<file path="src/rtl/cache_control_if.sv">
// cache_control_if
//   Bundles every signal between the cache controller and its surroundings:
//   the CPU request/response pair, the pmem line-fill/write-back handshake,
//   the status read out of the datapath arrays, and the array load strobes,
//   byte write enables and mux selects the controller drives.
//   master: the controller side (drives mem_resp, pmem_read/write, strobes).
//   slave : the environment side (CPU, pmem and datapath).
//   Parameter s_mask: bytes per cache line (width of the byte-enable vectors).
interface cache_control_if #(
  parameter int s_mask = 32
);
  // CPU side
  logic              mem_read;
  logic              mem_write;
  logic [s_mask-1:0] mem_byte_enable;
  logic              mem_resp;
  // pmem side
  logic              pmem_read;
  logic              pmem_write;
  logic              pmem_resp;
  // datapath status of the indexed set
  logic              hit0;
  logic              hit1;
  logic              V0;
  logic              V1;
  logic              D0;
  logic              D1;
  logic              lru_out;
  // datapath controls
  logic              ldLRU;
  logic              lru_in;
  logic              ldTag0;
  logic              ldTag1;
  logic              ldV0;
  logic              ldV1;
  logic              ldD0;
  logic              ldD1;
  logic              valid_in;
  logic              dirty_in;
  logic              way;
  logic [s_mask-1:0] wen0;
  logic [s_mask-1:0] wen1;
  logic              datain_sel;
  logic              pmem_addr_sel;

  modport master (
    input  mem_read, mem_write, mem_byte_enable, pmem_resp,
           hit0, hit1, V0, V1, D0, D1, lru_out,
    output mem_resp, pmem_read, pmem_write,
           ldLRU, lru_in, ldTag0, ldTag1, ldV0, ldV1, ldD0, ldD1,
           valid_in, dirty_in, way, wen0, wen1, datain_sel, pmem_addr_sel
  );

  modport slave (
    output mem_read, mem_write, mem_byte_enable, pmem_resp,
           hit0, hit1, V0, V1, D0, D1, lru_out,
    input  mem_resp, pmem_read, pmem_write,
           ldLRU, lru_in, ldTag0, ldTag1, ldV0, ldV1, ldD0, ldD1,
           valid_in, dirty_in, way, wen0, wen1, datain_sel, pmem_addr_sel
  );
endinterface

</file>
<file path="src/rtl/cache_control.sv">
// cache_control
//   Sequencing FSM for a 2-way, 8-set, write-back cache datapath.
//   IDLE presents the request address to the arrays, CHECK evaluates hit/miss
//   (completing hits and updating LRU/dirty), WB writes a dirty victim back to
//   pmem, FILL brings the requested line in and loads tag/valid/dirty, then
//   the access is re-checked and completes through the normal hit path.
//   Ports:
//     clk : rising-edge clock
//     rst : asynchronous active-high reset (state -> IDLE, victim -> 0)
//     bus : cache_control_if master modport (CPU, pmem and datapath signals)
//   All bus outputs are combinational from the state, victim and inputs.
module cache_control #(
  parameter int s_mask = 32
) (
  input  logic            clk,
  input  logic            rst,
  cache_control_if.master bus
);

  localparam logic [1:0] IDLE  = 2'd0;
  localparam logic [1:0] CHECK = 2'd1;
  localparam logic [1:0] WB    = 2'd2;
  localparam logic [1:0] FILL  = 2'd3;

  localparam logic [s_mask-1:0] full_line = {s_mask{1'b1}};

  logic [1:0]        state;
  logic [1:0]        next_state;
  logic              victim;
  logic              next_victim;

  logic              req;
  logic              is_write;
  logic              hit;
  logic              hit_way;
  logic              victim_dirty;

  logic              resp;
  logic              pmem_rd;
  logic              pmem_wr;
  logic              ld_lru;
  logic              lru_val;
  logic              ld_tag0;
  logic              ld_tag1;
  logic              ld_v0;
  logic              ld_v1;
  logic              ld_d0;
  logic              ld_d1;
  logic              valid_val;
  logic              dirty_val;
  logic              way_sel;
  logic [s_mask-1:0] wen_0;
  logic [s_mask-1:0] wen_1;
  logic              data_sel;
  logic              addr_sel;

  // A simultaneous read and write is treated as a write.
  assign req          = bus.mem_read | bus.mem_write;
  assign is_write     = bus.mem_write;
  assign hit          = bus.hit0 | bus.hit1;
  assign hit_way      = bus.hit1;
  // The LRU way is the eviction candidate; it needs write-back only if valid and dirty.
  assign victim_dirty = bus.lru_out ? (bus.V1 & bus.D1) : (bus.V0 & bus.D0);

  // State and victim registers with asynchronous reset.
  always_ff @(posedge clk or posedge rst) begin
    if (rst) begin
      state  <= IDLE;
      victim <= 1'b0;
    end else begin
      state  <= next_state;
      victim <= next_victim;
    end
  end

  // Next-state and victim-latch logic.
  always_comb begin
    next_state  = state;
    next_victim = victim;
    case (state)
      IDLE: begin
        if (req) begin
          next_state = CHECK;
        end else begin
          next_state = IDLE;
        end
      end
      CHECK: begin
        // A request dropped during a miss lands here with req low: just go idle.
        if (!req) begin
          next_state = IDLE;
        end else if (hit) begin
          next_state = IDLE;
        end else begin
          next_victim = bus.lru_out;
          next_state  = victim_dirty ? WB : FILL;
        end
      end
      WB: begin
        if (bus.pmem_resp) begin
          next_state = FILL;
        end else begin
          next_state = WB;
        end
      end
      FILL: begin
        if (bus.pmem_resp) begin
          next_state = CHECK;
        end else begin
          next_state = FILL;
        end
      end
      default: begin
        next_state  = IDLE;
        next_victim = 1'b0;
      end
    endcase
  end

  // Datapath strobes, mux selects and handshake outputs.
  always_comb begin
    resp      = 1'b0;
    pmem_rd   = 1'b0;
    pmem_wr   = 1'b0;
    ld_lru    = 1'b0;
    lru_val   = 1'b0;
    ld_tag0   = 1'b0;
    ld_tag1   = 1'b0;
    ld_v0     = 1'b0;
    ld_v1     = 1'b0;
    ld_d0     = 1'b0;
    ld_d1     = 1'b0;
    valid_val = 1'b0;
    dirty_val = 1'b0;
    way_sel   = 1'b0;
    wen_0     = {s_mask{1'b0}};
    wen_1     = {s_mask{1'b0}};
    data_sel  = 1'b0;
    addr_sel  = 1'b0;
    case (state)
      IDLE: begin
        resp = 1'b0;
      end
      CHECK: begin
        if (req && hit) begin
          way_sel = hit_way;
          ld_lru  = 1'b1;
          lru_val = ~hit_way;  // the way not just used becomes LRU
          resp    = 1'b1;
          if (is_write) begin
            dirty_val = 1'b1;
            if (hit_way) begin
              wen_1 = bus.mem_byte_enable;
              ld_d1 = 1'b1;
            end else begin
              wen_0 = bus.mem_byte_enable;
              ld_d0 = 1'b1;
            end
          end else begin
            dirty_val = 1'b0;
          end
        end else begin
          // miss or dropped request: no array writes, no response
          resp = 1'b0;
        end
      end
      WB: begin
        pmem_wr  = 1'b1;
        addr_sel = 1'b1;
        way_sel  = victim;
      end
      FILL: begin
        pmem_rd = 1'b1;
        way_sel = victim;
        if (bus.pmem_resp) begin
          data_sel  = 1'b1;
          valid_val = 1'b1;
          dirty_val = 1'b0;
          if (victim) begin
            wen_1   = full_line;
            ld_tag1 = 1'b1;
            ld_v1   = 1'b1;
            ld_d1   = 1'b1;
          end else begin
            wen_0   = full_line;
            ld_tag0 = 1'b1;
            ld_v0   = 1'b1;
            ld_d0   = 1'b1;
          end
        end else begin
          data_sel = 1'b0;
        end
      end
      default: begin
        resp = 1'b0;
      end
    endcase
  end

  assign bus.mem_resp      = resp;
  assign bus.pmem_read     = pmem_rd;
  assign bus.pmem_write    = pmem_wr;
  assign bus.ldLRU         = ld_lru;
  assign bus.lru_in        = lru_val;
  assign bus.ldTag0        = ld_tag0;
  assign bus.ldTag1        = ld_tag1;
  assign bus.ldV0          = ld_v0;
  assign bus.ldV1          = ld_v1;
  assign bus.ldD0          = ld_d0;
  assign bus.ldD1          = ld_d1;
  assign bus.valid_in      = valid_val;
  assign bus.dirty_in      = dirty_val;
  assign bus.way           = way_sel;
  assign bus.wen0          = wen_0;
  assign bus.wen1          = wen_1;
  assign bus.datain_sel    = data_sel;
  assign bus.pmem_addr_sel = addr_sel;

endmodule

</file>
<file path="src/flat_wrapper.sv">
// flat-port wrapper written by rule: the top's interface ports become plain ports
module cache_control_flat 
#(
  parameter int s_mask = 32
)
  (clk, rst, bus_mem_read, bus_mem_write, bus_mem_byte_enable, bus_pmem_resp, bus_hit0, bus_hit1, bus_V0, bus_V1, bus_D0, bus_D1, bus_lru_out, bus_mem_resp, bus_pmem_read, bus_pmem_write, bus_ldLRU, bus_lru_in, bus_ldTag0, bus_ldTag1, bus_ldV0, bus_ldV1, bus_ldD0, bus_ldD1, bus_valid_in, bus_dirty_in, bus_way, bus_wen0, bus_wen1, bus_datain_sel, bus_pmem_addr_sel);
  cache_control_if #(.s_mask(s_mask)) bus_i ();
  input  logic clk;
  input  logic rst;
  input wire logic [$bits(bus_i.mem_read)-1:0] bus_mem_read;
  input wire logic [$bits(bus_i.mem_write)-1:0] bus_mem_write;
  input wire logic [$bits(bus_i.mem_byte_enable)-1:0] bus_mem_byte_enable;
  input wire logic [$bits(bus_i.pmem_resp)-1:0] bus_pmem_resp;
  input wire logic [$bits(bus_i.hit0)-1:0] bus_hit0;
  input wire logic [$bits(bus_i.hit1)-1:0] bus_hit1;
  input wire logic [$bits(bus_i.V0)-1:0] bus_V0;
  input wire logic [$bits(bus_i.V1)-1:0] bus_V1;
  input wire logic [$bits(bus_i.D0)-1:0] bus_D0;
  input wire logic [$bits(bus_i.D1)-1:0] bus_D1;
  input wire logic [$bits(bus_i.lru_out)-1:0] bus_lru_out;
  output wire logic [$bits(bus_i.mem_resp)-1:0] bus_mem_resp;
  output wire logic [$bits(bus_i.pmem_read)-1:0] bus_pmem_read;
  output wire logic [$bits(bus_i.pmem_write)-1:0] bus_pmem_write;
  output wire logic [$bits(bus_i.ldLRU)-1:0] bus_ldLRU;
  output wire logic [$bits(bus_i.lru_in)-1:0] bus_lru_in;
  output wire logic [$bits(bus_i.ldTag0)-1:0] bus_ldTag0;
  output wire logic [$bits(bus_i.ldTag1)-1:0] bus_ldTag1;
  output wire logic [$bits(bus_i.ldV0)-1:0] bus_ldV0;
  output wire logic [$bits(bus_i.ldV1)-1:0] bus_ldV1;
  output wire logic [$bits(bus_i.ldD0)-1:0] bus_ldD0;
  output wire logic [$bits(bus_i.ldD1)-1:0] bus_ldD1;
  output wire logic [$bits(bus_i.valid_in)-1:0] bus_valid_in;
  output wire logic [$bits(bus_i.dirty_in)-1:0] bus_dirty_in;
  output wire logic [$bits(bus_i.way)-1:0] bus_way;
  output wire logic [$bits(bus_i.wen0)-1:0] bus_wen0;
  output wire logic [$bits(bus_i.wen1)-1:0] bus_wen1;
  output wire logic [$bits(bus_i.datain_sel)-1:0] bus_datain_sel;
  output wire logic [$bits(bus_i.pmem_addr_sel)-1:0] bus_pmem_addr_sel;
  assign bus_i.mem_read = bus_mem_read;
  assign bus_i.mem_write = bus_mem_write;
  assign bus_i.mem_byte_enable = bus_mem_byte_enable;
  assign bus_i.pmem_resp = bus_pmem_resp;
  assign bus_i.hit0 = bus_hit0;
  assign bus_i.hit1 = bus_hit1;
  assign bus_i.V0 = bus_V0;
  assign bus_i.V1 = bus_V1;
  assign bus_i.D0 = bus_D0;
  assign bus_i.D1 = bus_D1;
  assign bus_i.lru_out = bus_lru_out;
  assign bus_mem_resp = bus_i.mem_resp;
  assign bus_pmem_read = bus_i.pmem_read;
  assign bus_pmem_write = bus_i.pmem_write;
  assign bus_ldLRU = bus_i.ldLRU;
  assign bus_lru_in = bus_i.lru_in;
  assign bus_ldTag0 = bus_i.ldTag0;
  assign bus_ldTag1 = bus_i.ldTag1;
  assign bus_ldV0 = bus_i.ldV0;
  assign bus_ldV1 = bus_i.ldV1;
  assign bus_ldD0 = bus_i.ldD0;
  assign bus_ldD1 = bus_i.ldD1;
  assign bus_valid_in = bus_i.valid_in;
  assign bus_dirty_in = bus_i.dirty_in;
  assign bus_way = bus_i.way;
  assign bus_wen0 = bus_i.wen0;
  assign bus_wen1 = bus_i.wen1;
  assign bus_datain_sel = bus_i.datain_sel;
  assign bus_pmem_addr_sel = bus_i.pmem_addr_sel;
  cache_control #(.s_mask(s_mask)) u_core (.clk(clk), .rst(rst), .bus(bus_i));
endmodule
</file>
<file path="config.mk">
export PLATFORM = asap7
export DESIGN_NAME = cache_control_flat
export DESIGN_NICKNAME = d
export VERILOG_FILES = /design/src/rtl/cache_control_if.sv /design/src/rtl/cache_control.sv /design/src/flat_wrapper.sv
export SDC_FILE = /design/constraint.sdc
export NUM_CORES = 1
export LEC_CHECK = 0
export BUFFER_PORTS_ARGS = -buffer_cell BUFx4_ASAP7_75t_R
export CORE_MARGIN = 1.5
export CORE_UTILIZATION = 36
export CORNER = BC
export DETAILED_ROUTE_END_ITERATION = 7
export HOLD_SLACK_MARGIN = 15.0
export PLACE_DENSITY = 0.83
export SYNTH_ARGS = -nofsm -noshare
export SYNTH_HDL_FRONTEND = slang
export SYNTH_SLANG_ARGS = --single-unit
</file>
<file path="constraint.sdc">
# times in ps, capacitances in fF
create_clock -name clk -period 240 [get_ports clk]
set_clock_uncertainty 5 [all_clocks]
set_input_delay 48 -clock clk [delete_from_list [all_inputs] [get_ports clk]]
set_output_delay 48 -clock clk [all_outputs]
set_load 3 [all_outputs]
</file>
==> summary.md, run 1 <==
| Metric | Value |
|---|---|
| CP arrival | around 180 ps |
| Num ports | 124 |
| Drt first pass iters | 3 |
| Crit Path Class | flip-flop to primary output |
| Row cnt | 22 |
| Seq cells post-synth | 3 |
| Initial Utilization | 0.371 |
| Reg2Reg Depth | 5 |
| Core ar. | 35.9 µm² |
| N_diodes | 0 |
| Hold Crit Class | primary input to async pin |
| Vias in the first global route | about 1700 |
| Die Span Y | a little over 9 µm |
| Max Root-Sink Buffers | 2 |
| Peak supply drop | roughly 5.5 mV |
| Htree depth | 1 |
| Commonest non-fill, non-tap cells in the layout | BUFx4, AO21x2, BUFx4f, AO21x1 |
| Final min period | 238 ps |
| RD Place Congestion | around 0.53 |
| CP Buf/Inv Count | 3 |
| Outcome | complete, no violations |
| Critical-path top delay cell | DFFASRHQNx1 |
| Leakage power | 23.7 nW |
| Max-slew headroom | 0.858 |
| PortBufs | between 100 and 150 |
| Nets | approximately 300 |
| Non-Filler Instances | just under 300 |
| CP max FO | 16 |
| Fin. max-slew vios | 0 |
| Post-Route Utilization | 0.767 |
| Critical Path RT | between 150 and 200 ps |
| Grt ovf | 0 |
| Crit-path max cell delay | between 40 and 50 ps |
| Synth cell types | 25 |
| Avg Inst Size Synth | 0.109 µm² |
| Gr usage total | 0.0848 |
| Dpl hpwl | between 500 and 600 µm |
| DR vias | 1781 |
| Ys Warns | 1 |
| Mapped cell area | about 13 µm² |
| Iter 0 DRT Violations | 25 |
| Vias per inst | about 6.1 |
| Period utilisation layout | 0.991 |
| Pwr Density | 24400 mW/mm² |
| Pin count of the biggest net entering global routing | 36 |
| P&R area growth vs syn | 107% |
| CTS tree | built |
| Reg clk slew, reported paths | about 7.4 ps |
| Total CTS buffers | 3 |
| Final wirelength | between 600 and 700 µm |
| Root Driver | BUFx2 |
| Final Hold Viols | 0 |
| Post-route ant nets | 0 |
| CP startpoint kind | flip-flop |
| Cell family with most CP delay | simple AND/OR/NAND/NOR gates |
| Die Width | approximately 9 µm |
| Max Cap Viol | 0 |
| Placed cell count | between 200 and 300 |
| Post-Syn Instances | between 100 and 150 |
| CP Depth | 6 |
| Worst-Margin Slew | between 40 and 50 ps |
| Final setup fails | 0 |
| Element type at the critical path end | primary output |
| Fmax | roughly 4200 MHz |
| Clk Latency, worst-skew pair | between 20 and 30 ps |
| First-pass GRT wire length | slightly below 900 µm |
| WL/cell | 2.13 µm |
| DRC | 0 |
| Clock sink count | 3 |
| Sequential share of the synthesized area | 0.0854 |
| CP dominant cell by count | BUFx6f |
| Share of post-route cells with drive strength above 1 | 0.887 |
| Die area | around 82 µm² |
| TNS Setup | 0 ps |
| Fill cell total of the finished layout | slightly above 200 |
| RSZ-0062 raised after global routing | yes |
| Most common cell after layout, fill and taps aside | BUFx4 |
| Worst path cell trace | BUFx6f -> NOR2x2 -> AND3x4 -> BUFx6f -> OR2x4 -> BUFx4 |
## state kept, by name, indices dropped and copies added, names as in the netlist
name,flops
u_core.state,2
u_core.victim,1
## path summary, 6_finish.rpt
| path | from | slack, ps | endpoint |
|---|---|---|---|
| max in group asynchronous | rst | 197 | u_core.victim$_DFFE_PP0P_ |
| min reg2reg | u_core.victim$_DFFE_PP0P_ | 58 | u_core.victim$_DFFE_PP0P_ |
| min | rst | 23 | u_core.state[1]$_DFF_PP0_ |
| max | u_core.state[0]$_DFF_PP0_ | 2 | bus_ldD1 |
| max reg2reg | u_core.state[1]$_DFF_PP0_ | 78 | u_core.state[0]$_DFF_PP0_ |
| min in group clk | bus_pmem_resp | 44 | u_core.state[1]$_DFF_PP0_ |
## cell type report
| type | count | area [µm²] | area share |
|---|---|---|---|
| Clock buffer | 4 | 0.292 | 0.0106 |
| Inverter | 8 | 0.379 | 0.0138 |
| Multi-Input combinational cell | 93 | 9.70 | 0.352 |
| Sequential cell | 3 | 1.14 | 0.0413 |
| Tap cell | 44 | 1.28 | 0.0466 |
| Tie cell | 3 | 0.131 | 0.00476 |
| Timing Repair Buffer | 136 | 14.6 | 0.531 |
## synth_stat cells (all sizes together)
cell type	n	area (µm²)
AND4	7	0.816
OA21	1	0.102
DFFASRHQN	3	1.14
INV	8	0.379
NAND2	1	0.0875
AND2	2	0.175
OR2	4	0.379
BUF	18	2.26
TIEHI	1	0.0437
OR5	1	0.117
AO21	67	6.71
AND3	3	0.394
AO32	1	0.117
NOR2	3	0.379
OR3	2	0.219
## kinds of logic (layout without fill, tap and decap cells)
group,after synthesis,count (layout),synth area share
DFF,3,3,0.0854
buffers and inverters,26,148,0.198
and+or+nand+nor,23,24,0.193
other,1,3,0.00329
AOI/OAI and AO/OA,69,69,0.520
## worst reg2reg max path, stage delays in order (launching register included)
cell and delay [ps]:
DFFASRHQNx1 48, BUFx3 19, BUFx3 15, BUFx3 15, AND4x2 28, AO32x1 19
## per-stage QoR
| step | hold WS (ps) | power [mW] | setup slack (ps) | cell area (µm²) |
|---|---|---|---|---|
| 6_report | 22.8 | 0.673 | 2.05 | 27.6 |
| 5_1_grt | 22.9 | 0.694 | -3.42 | 27.6 |
| 4_1_cts | 22.7 | 0.654 | 0.107 | 26.4 |
| 3_5_place_dp | 52.6 | 0.604 | 15.1 | 25.7 |
| 3_3_place_gp | 51.5 | 0.600 | 17.6 | 25.7 |
| 2_1_floorplan | 33.7 | 0.384 | 33.3 | 13.4 |
## power by group
group          internal (mW)  switching [mW]  total [mW]
registers             0.0337         0.00905      0.0428
logic                  0.340           0.258       0.598
clock network         0.0217          0.0103      0.0320
## repair_timing
action                     CTS  global route
hold endpoints to repair     0             0
gates cloned                 0             4
setup buffers                2             2
pin swaps                    0            20
hold buffers                 0             0
setup endpoints to repair   66            61
gates resized for setup      1            27
## layer usage
metal  share of wire  vias up  routed length, µm  GRT usage
M1                 -      680                  -          -
M2              0.34      871                214      0.171
M3              0.42      172                261      0.160
M4              0.15       58                 92     0.0493
M5             0.084        0                 52     0.0353
M6                 0        0                  0          0
M7                 0        -                  0          0
No activity file was read; power rests on OpenSTA's default activity.
==> run 2: changes to the inputs <==
CORE_ASPECT_RATIO = 0.7   (was unset)
CORE_UTILIZATION = 30   (was 36)
PLACE_DENSITY = 0.72   (was 0.83)
==> summary.md, run 2 (synthesis results as in run 1) <==
| Metric | Value |
|---|---|
| Iter 0 DRT Violations | 37 (+48%) |
| Fill cell total of the finished layout | 238 (+18%) |
| Leakage power | 27.0 nW (+14%) |
| WHS | 23.3 ps (+0.459 ps) |
| P&R area growth vs syn | 118% |
| Dpl hpwl | 484 µm (-6.3%) |
| Drt first pass iters | 2 (-1) |
| Most common cell after layout, fill and taps aside | BUFx4 |
| Final setup margin | -0.688 ps (-2.74 ps) |
| Htree depth | 1 (unchanged) |
| Die Span Y | 8.57 µm (-5.6%) |
| Gr usage total | 0.0750 (-0.00983) |
| Num ports | 124 (unchanged) |
| RD Place Congestion | 0.522 (-1.6%) |
| Hold Crit Class | primary input to async pin |
| Max-slew headroom | 0.801 (-0.0565) |
| Pwr Density | 24400 mW/mm² (about the same) |
| Initial Utilization | 0.311 (-0.0600) |
| Reg clk slew, reported paths | 8 ps (about the same) |
| Final min period | 241 ps (+2.74 ps) |
| Commonest non-fill, non-tap cells in the layout | BUFx4, AO21x2, BUFx6f, BUFx4f, AO21x1 |
| CP startpoint kind | flip-flop |
| RSZ-0062 raised after global routing | yes |
| WL/cell | 2.22 µm (+4.2%) |
| Core ar. | 42.9 µm² (+19%) |
| CP arrival | 188 ps (+3 ps) |
| Grt ovf | 0 (unchanged) |
| Die area | 94.0 µm² (+14%) |
| Die Width | 11.0 µm (+21%) |
| Clk Latency, worst-skew pair | 26 ps (about the same) |
| Vias per inst | 6.24 (+2.0%) |
| Peak supply drop | 5.42 mV (-1.6%) |
| First-pass GRT wire length | 918 µm (+5.4%) |
| PortBufs | 123 (unchanged) |
| Element type at the critical path end | primary output |
| Max Cap Viol | 0 (unchanged) |
| Total CTS buffers | 3 (unchanged) |
| Post-route ant nets | 0 (unchanged) |
| Clock sink count | 3 (unchanged) |
| Largest Register | u_core.state |
| Final wirelength | 638 µm (+2.7%) |
| Share of post-route cells with drive strength above 1 | 0.887 (unchanged) |
| Nets | 292 (unchanged) |
| Top Registers | u_core.state (2), u_core.victim (1) |
| Final setup fails | 4 (+4) |
| Multi-input logic area | 9.65 µm² (-0.45%) |
| CP max FO | 18 (+2) |
| Worst-Margin Slew | 63.6 ps (+18.1 ps) |
| Row cnt | 20 (-9.1%) |
| Fmax | 4150 MHz (-1.1%) |
| Outcome | finished, violations left |
| Post-Route Utilization | 0.677 (-0.0902) |
| Root Driver | BUFx2 |
| Pin count of the biggest net entering global routing | 36 (unchanged) |
| Flip-flop and latch area | 1.14 µm² (unchanged) |
| Critical Path RT | 187 ps (about the same) |
| Hold buffers post-CTS | 0 (unchanged) |
| Vias in the first global route | 1653 (-2.5%) |
| Crit Path Class | flip-flop to primary output |
| Fin. max-slew vios | 0 (unchanged) |
| Failing checks | setup timing |
| Final Hold Viols | 0 (unchanged) |
| Max Root-Sink Buffers | 2 (unchanged) |
| CTS tree | built |
| N_diodes | 0 (unchanged) |
| DRC | 0 (unchanged) |
| Max FFs per register | 2 (unchanged) |
| DR vias | 1791 (+0.56%) |
| Period utilisation layout | 1.00 (+0.0114) |
==> run 2: final cells by class <==
cell class | instances | area share
flip-flops and latches | 3 | 0.0392
multi-input cells | 92 | 0.333
tie cells | 3 | 0.00452
clock buffers | 4 | 0.0101
repair buffers | 137 | 0.560
inverters | 8 | 0.0136
well taps | 40 | 0.0402
==> run 2: per-layer routing <==
metal / vias to the layer above / routed length (µm) / global-route usage
M1: 678 / - / -
M2: 889 / 250 / 0.168
M3: 165 / 245 / 0.115
M4: 59 / 95 / 0.0536
M5: 0 / 46 / 0.0376
M6: 0 / 0 / 0
M7: - / 0 / 0
==> run 2: path summary, 6_finish.rpt <==
check / startpoint / endpoint / slack, ps / depth (start not counted)
max in group asynchronous: rst / u_core.victim$_DFFE_PP0P_ / 196 / 2
min: rst / u_core.state[1]$_DFF_PP0_ / 23 / 2
max: u_core.state[0]$_DFF_PP0_ / bus_wen1[19] / -0.7 / 6
min reg2reg: u_core.victim$_DFFE_PP0P_ / u_core.victim$_DFFE_PP0P_ / 54 / 2
min in group clk: bus_pmem_resp / u_core.state[1]$_DFF_PP0_ / 42 / 3
max reg2reg: u_core.state[1]$_DFF_PP0_ / u_core.victim$_DFFE_PP0P_ / 88 / 4
==> run 2: report_power, final <==
part,internal [mW],switching [mW],total (mW)
logic,0.363,0.271,0.634
registers,0.0337,0.00822,0.0419
clock network,0.0218,0.0111,0.0328
total,0.418,0.291,0.709
==> run 2: critical path: stages (launching register included) <==
cell and delay [ps]:
DFFASRHQNx1 41, BUFx3 22, INVx4 9, AND4x2 29, BUFx6f 20, AO21x2 18
BUFx4 19
==> run 2: what timing repair did <==
item,in CTS,in global routing
endpoints found under the setup margin,66,66
setup buffers,2,2
gates resized for setup,28,85
pin swaps,15,30
gates cloned,3,1
==> run 2: per-stage QoR <==
step	instances	cell area, µm²	TNS (ps)	total power, mW	setup slack, ps
floorplan	124	13.4	0	0.384	33.3
global placement	275	25.5	0	0.601	12.9
detailed placement	275	25.5	0	0.601	12.2
CTS	284	27.0	-6.77	0.662	-2.06
global route	287	29.0	-173	0.730	-6.11
finish	287	29.0	-2.04	0.709	-0.688
==> run 3: changes to the inputs <==
ABC_AREA = 1   (was unset)
PLACE_DENSITY = unset   (was 0.72)
==> summary.md, run 3 <==
| Metric | Value |
|---|---|
| Outcome | complete, no violations |
| CP startpoint kind | flip-flop |
| Fmax | 4250 MHz (+2.2%) |
| Largest Register | u_core.state |
| CP max FO | 20 (+2) |
| Async SR Flop Fraction | 1.00 (unchanged) |
| Count leader, synth | OAI21x1 |
| Cell family with most CP delay | buffers and inverters |
| Top Registers | u_core.state (2), u_core.victim (1) |
| Commonest non-fill, non-tap cells in the layout | BUFx4, OAI21x1, INVx1, NAND2x1, BUFx4f |
| Post-route ant nets | 0 (unchanged) |
| Leakage power | 26.2 nW (-2.9%) |
| Final setup margin | 4.44 ps (+5.12 ps) |
| Peak supply drop | 4.03 mV (-26%) |
| Critical-path top delay cell | DFFASRHQNx1 |
| Root Driver | BUFx2 |
| RD Place Congestion | 0.508 (-2.8%) |
| DRC | 0 (unchanged) |
| RSZ-0062 raised after global routing | yes |
| Most frequent cells after synthesis | OAI21x1, INVx1, NAND2x1, BUFx2, NOR2x1 |
| CP Buf/Inv Count | 4 (unchanged) |
| Grt ovf | 0 (unchanged) |
| Dpl hpwl | 559 µm (+15%) |
| Post-Place Worst Slack | 10.4 ps (-1.82 ps) |
| First-pass GRT wire length | 1.04 mm (+13%) |
| Synth cell types | 20 (-20%) |
| Vias in the first global route | 1955 (+18%) |
| WL/cell | 1.77 µm (-20%) |
| Vias per inst | 5.60 (-10%) |
| Most common cell after layout, fill and taps aside | BUFx4 |
| Reg clk slew, reported paths | 7 ps (about the same) |
| Flip-flop and latch area | 1.14 µm² (unchanged) |
| Num ports | 124 (unchanged) |
| CTS tree | built |
| Mapped cell area | 20.4 µm² (+53%) |
| Clock sink count | 3 (unchanged) |
| Element type at the critical path end | primary output |
| P&R area growth vs syn | 71.5% |
| Share of post-route cells with drive strength above 1 | 0.485 (-0.402) |
| PortBufs | 123 (unchanged) |
| Cell taking the most area after synthesis | OAI21x1 |
| Die Width | 12.9 µm (+17%) |
| Drt first pass iters | 2 (unchanged) |
| Synth area leaders | OAI21x1, NAND2x1, INVx1, BUFx12f, DFFASRHQNx1 |
| Worst-Margin Slew | 61.6 ps (-2.00 ps) |
| Initial Utilization | 0.308 (-0.00264) |
| Crit-path max cell delay | 44 ps (+3 ps) |
| Final Hold Viols | 0 (unchanged) |
| Gr usage total | 0.0612 (-0.0138) |
| Synth top area share | 0.394 (-0.0507) |
| Ys Warns | 1 (unchanged) |
| Clk Latency, worst-skew pair | 25 ps (about the same) |
| Fill cell total of the finished layout | 371 (+56%) |
| Hold Crit Class | primary input to async pin |
| Htree depth | 1 (unchanged) |
| Final min period | 236 ps (-5.12 ps) |
| Critical Path RT | 187 ps (about the same) |
| N_diodes | 0 (unchanged) |
| Main synth FF type | DFFASRHQNx1 |
| Period utilisation layout | 0.982 (-0.0213) |
| CP arrival | 183 ps (-5 ps) |
| Row cnt | 25 (+25%) |
| Max-slew headroom | 0.808 (+0.00624) |
| DR vias | 2105 (+18%) |
| Crit Path Class | flip-flop to primary output |
| Seq cells post-synth | 3 (unchanged) |
| Final wirelength | 666 µm (+4.4%) |
| Nets | 371 (+27%) |
| Avg Inst Size Synth | 0.102 µm² (-6.9%) |
| Max FFs per register | 2 (unchanged) |
| Die Span Y | 9.90 µm (+16%) |
| Pin count of the biggest net entering global routing | 27 (-25%) |
| TNS Setup | 0 ps (+2.04 ps) |
| Multi-input logic area | 14.2 µm² (+47%) |
| Final setup fails | 0 (-4) |
| Hold buffers post-CTS | 0 (unchanged) |
| Total CTS buffers | 3 (unchanged) |
| Pwr Density | 20000 mW/mm² (-18%) |
| Sequential share of the synthesized area | 0.0557 (-0.0298) |
| Core ar. | 66.3 µm² (+55%) |
| Max Root-Sink Buffers | 2 (unchanged) |
| Fin. max-slew vios | 0 (unchanged) |
| Iter 0 DRT Violations | 15 (-59%) |
| Worst path cell trace | BUFx6f -> INVx2 -> NOR2x2 -> NAND2x2 -> BUFx12f -> OAI21x1 -> BUFx4 |
| Die area | 127 µm² (+36%) |
| Max Cap Viol | 0 (unchanged) |
| Post-Syn Instances | 201 (+65%) |
run 3: changes by cell type after synthesis, moves of 6 or more:
cell     before  now
AO21x1        9    1
AND4x2        7    0
NAND2x1       1   40
INVx1         7   41
OAI21x1       0   69
AO21x2       58    0
BUFx3         0    6
NOR2x1        1    7
run 3: worst paths after layout:
path / from / to / slack [ps] / depth (start not counted)
min in group clk: bus_lru_out / u_core.state[0]$_DFF_PP0_ / 40 / 3
max in group asynchronous: rst / u_core.state[1]$_DFF_PP0_ / 196 / 2
hold reg to reg: u_core.victim$_DFFE_PP0P_ / u_core.victim$_DFFE_PP0P_ / 49 / 3
setup / recovery: u_core.state[1]$_DFF_PP0_ / bus_wen0[29] / 4 / 7
setup reg to reg: u_core.state[1]$_DFF_PP0_ / u_core.state[0]$_DFF_PP0_ / 85 / 7
hold / removal: rst / u_core.state[0]$_DFF_PP0_ / 24 / 2
run 3: worst reg2reg max path, stage delays in order (launching register included):
cell	delay [ps]
DFFASRHQNx1	44
BUFx6f	17
BUFx3	13
BUFx3	13
NAND2x1	8
NOR2x1	16
NAND2x1	15
OAI21x1	11
run 3: kinds of logic (layout without fill, tap and decap cells):
kind of cell,count (synthesis),after routing,share of synthesized area
other,1,3,0.00214
AO/OA/AOI/OAI,72,72,0.410
flip-flops,3,3,0.0557
AND/OR/NAND/NOR,58,58,0.279
buffers and inverters,67,190,0.253
run 3: cell type report:
cell class | count | share of cell area
repair buffers | 141 | 0.447
multi-input cells | 130 | 0.405
repair inverters | 1 | 0.00333
inverters | 44 | 0.0587
well taps | 50 | 0.0416
clock buffers | 4 | 0.00832
tie cells | 3 | 0.00375
flip-flops and latches | 3 | 0.0325
run 3: layer usage:
metal	up-vias	global-route usage	share of wire	wire length, µm
M5	0	0.0201	0.065	43
M3	164	0.100	0.38	251
M4	57	0.0371	0.13	89
M2	1028	0.144	0.42	281
M1	856	-	-	-
M6	0	0	0	0
M7	-	0	0	0
run 3: timing repair:
action,in CTS,in global routing
pin swaps,0,1
cloned,1,1
setup buffers,3,3
gates resized for setup,5,32
endpoints found under the setup margin,69,72
run 3: per-stage QoR:
| stage | util | cell area, µm² | cells | power [mW] | hold WS [ps] |
|---|---|---|---|---|---|
| detailed placement | 0.492 | 32.7 | 364 | 0.612 | 47.9 |
| global placement | 0.492 | 32.7 | 364 | 0.612 | 49.6 |
| floorplan | - | 20.5 | 203 | 0.430 | 33.7 |
| finish | 0.528 | 35.0 | 376 | 0.701 | 23.7 |
| global route | 0.528 | 35.0 | 376 | 0.731 | 24.0 |
| CTS | 0.505 | 33.5 | 372 | 0.664 | 24.2 |
run 3: report_power, final:
part | internal (mW) | leakage, nW | switching (mW)
sequential | 0.0310 | 0.343 | 0.00707
combinational | 0.299 | 25.7 | 0.332
clock | 0.0217 | 0.174 | 0.00992
total | 0.352 | 26.2 | 0.349
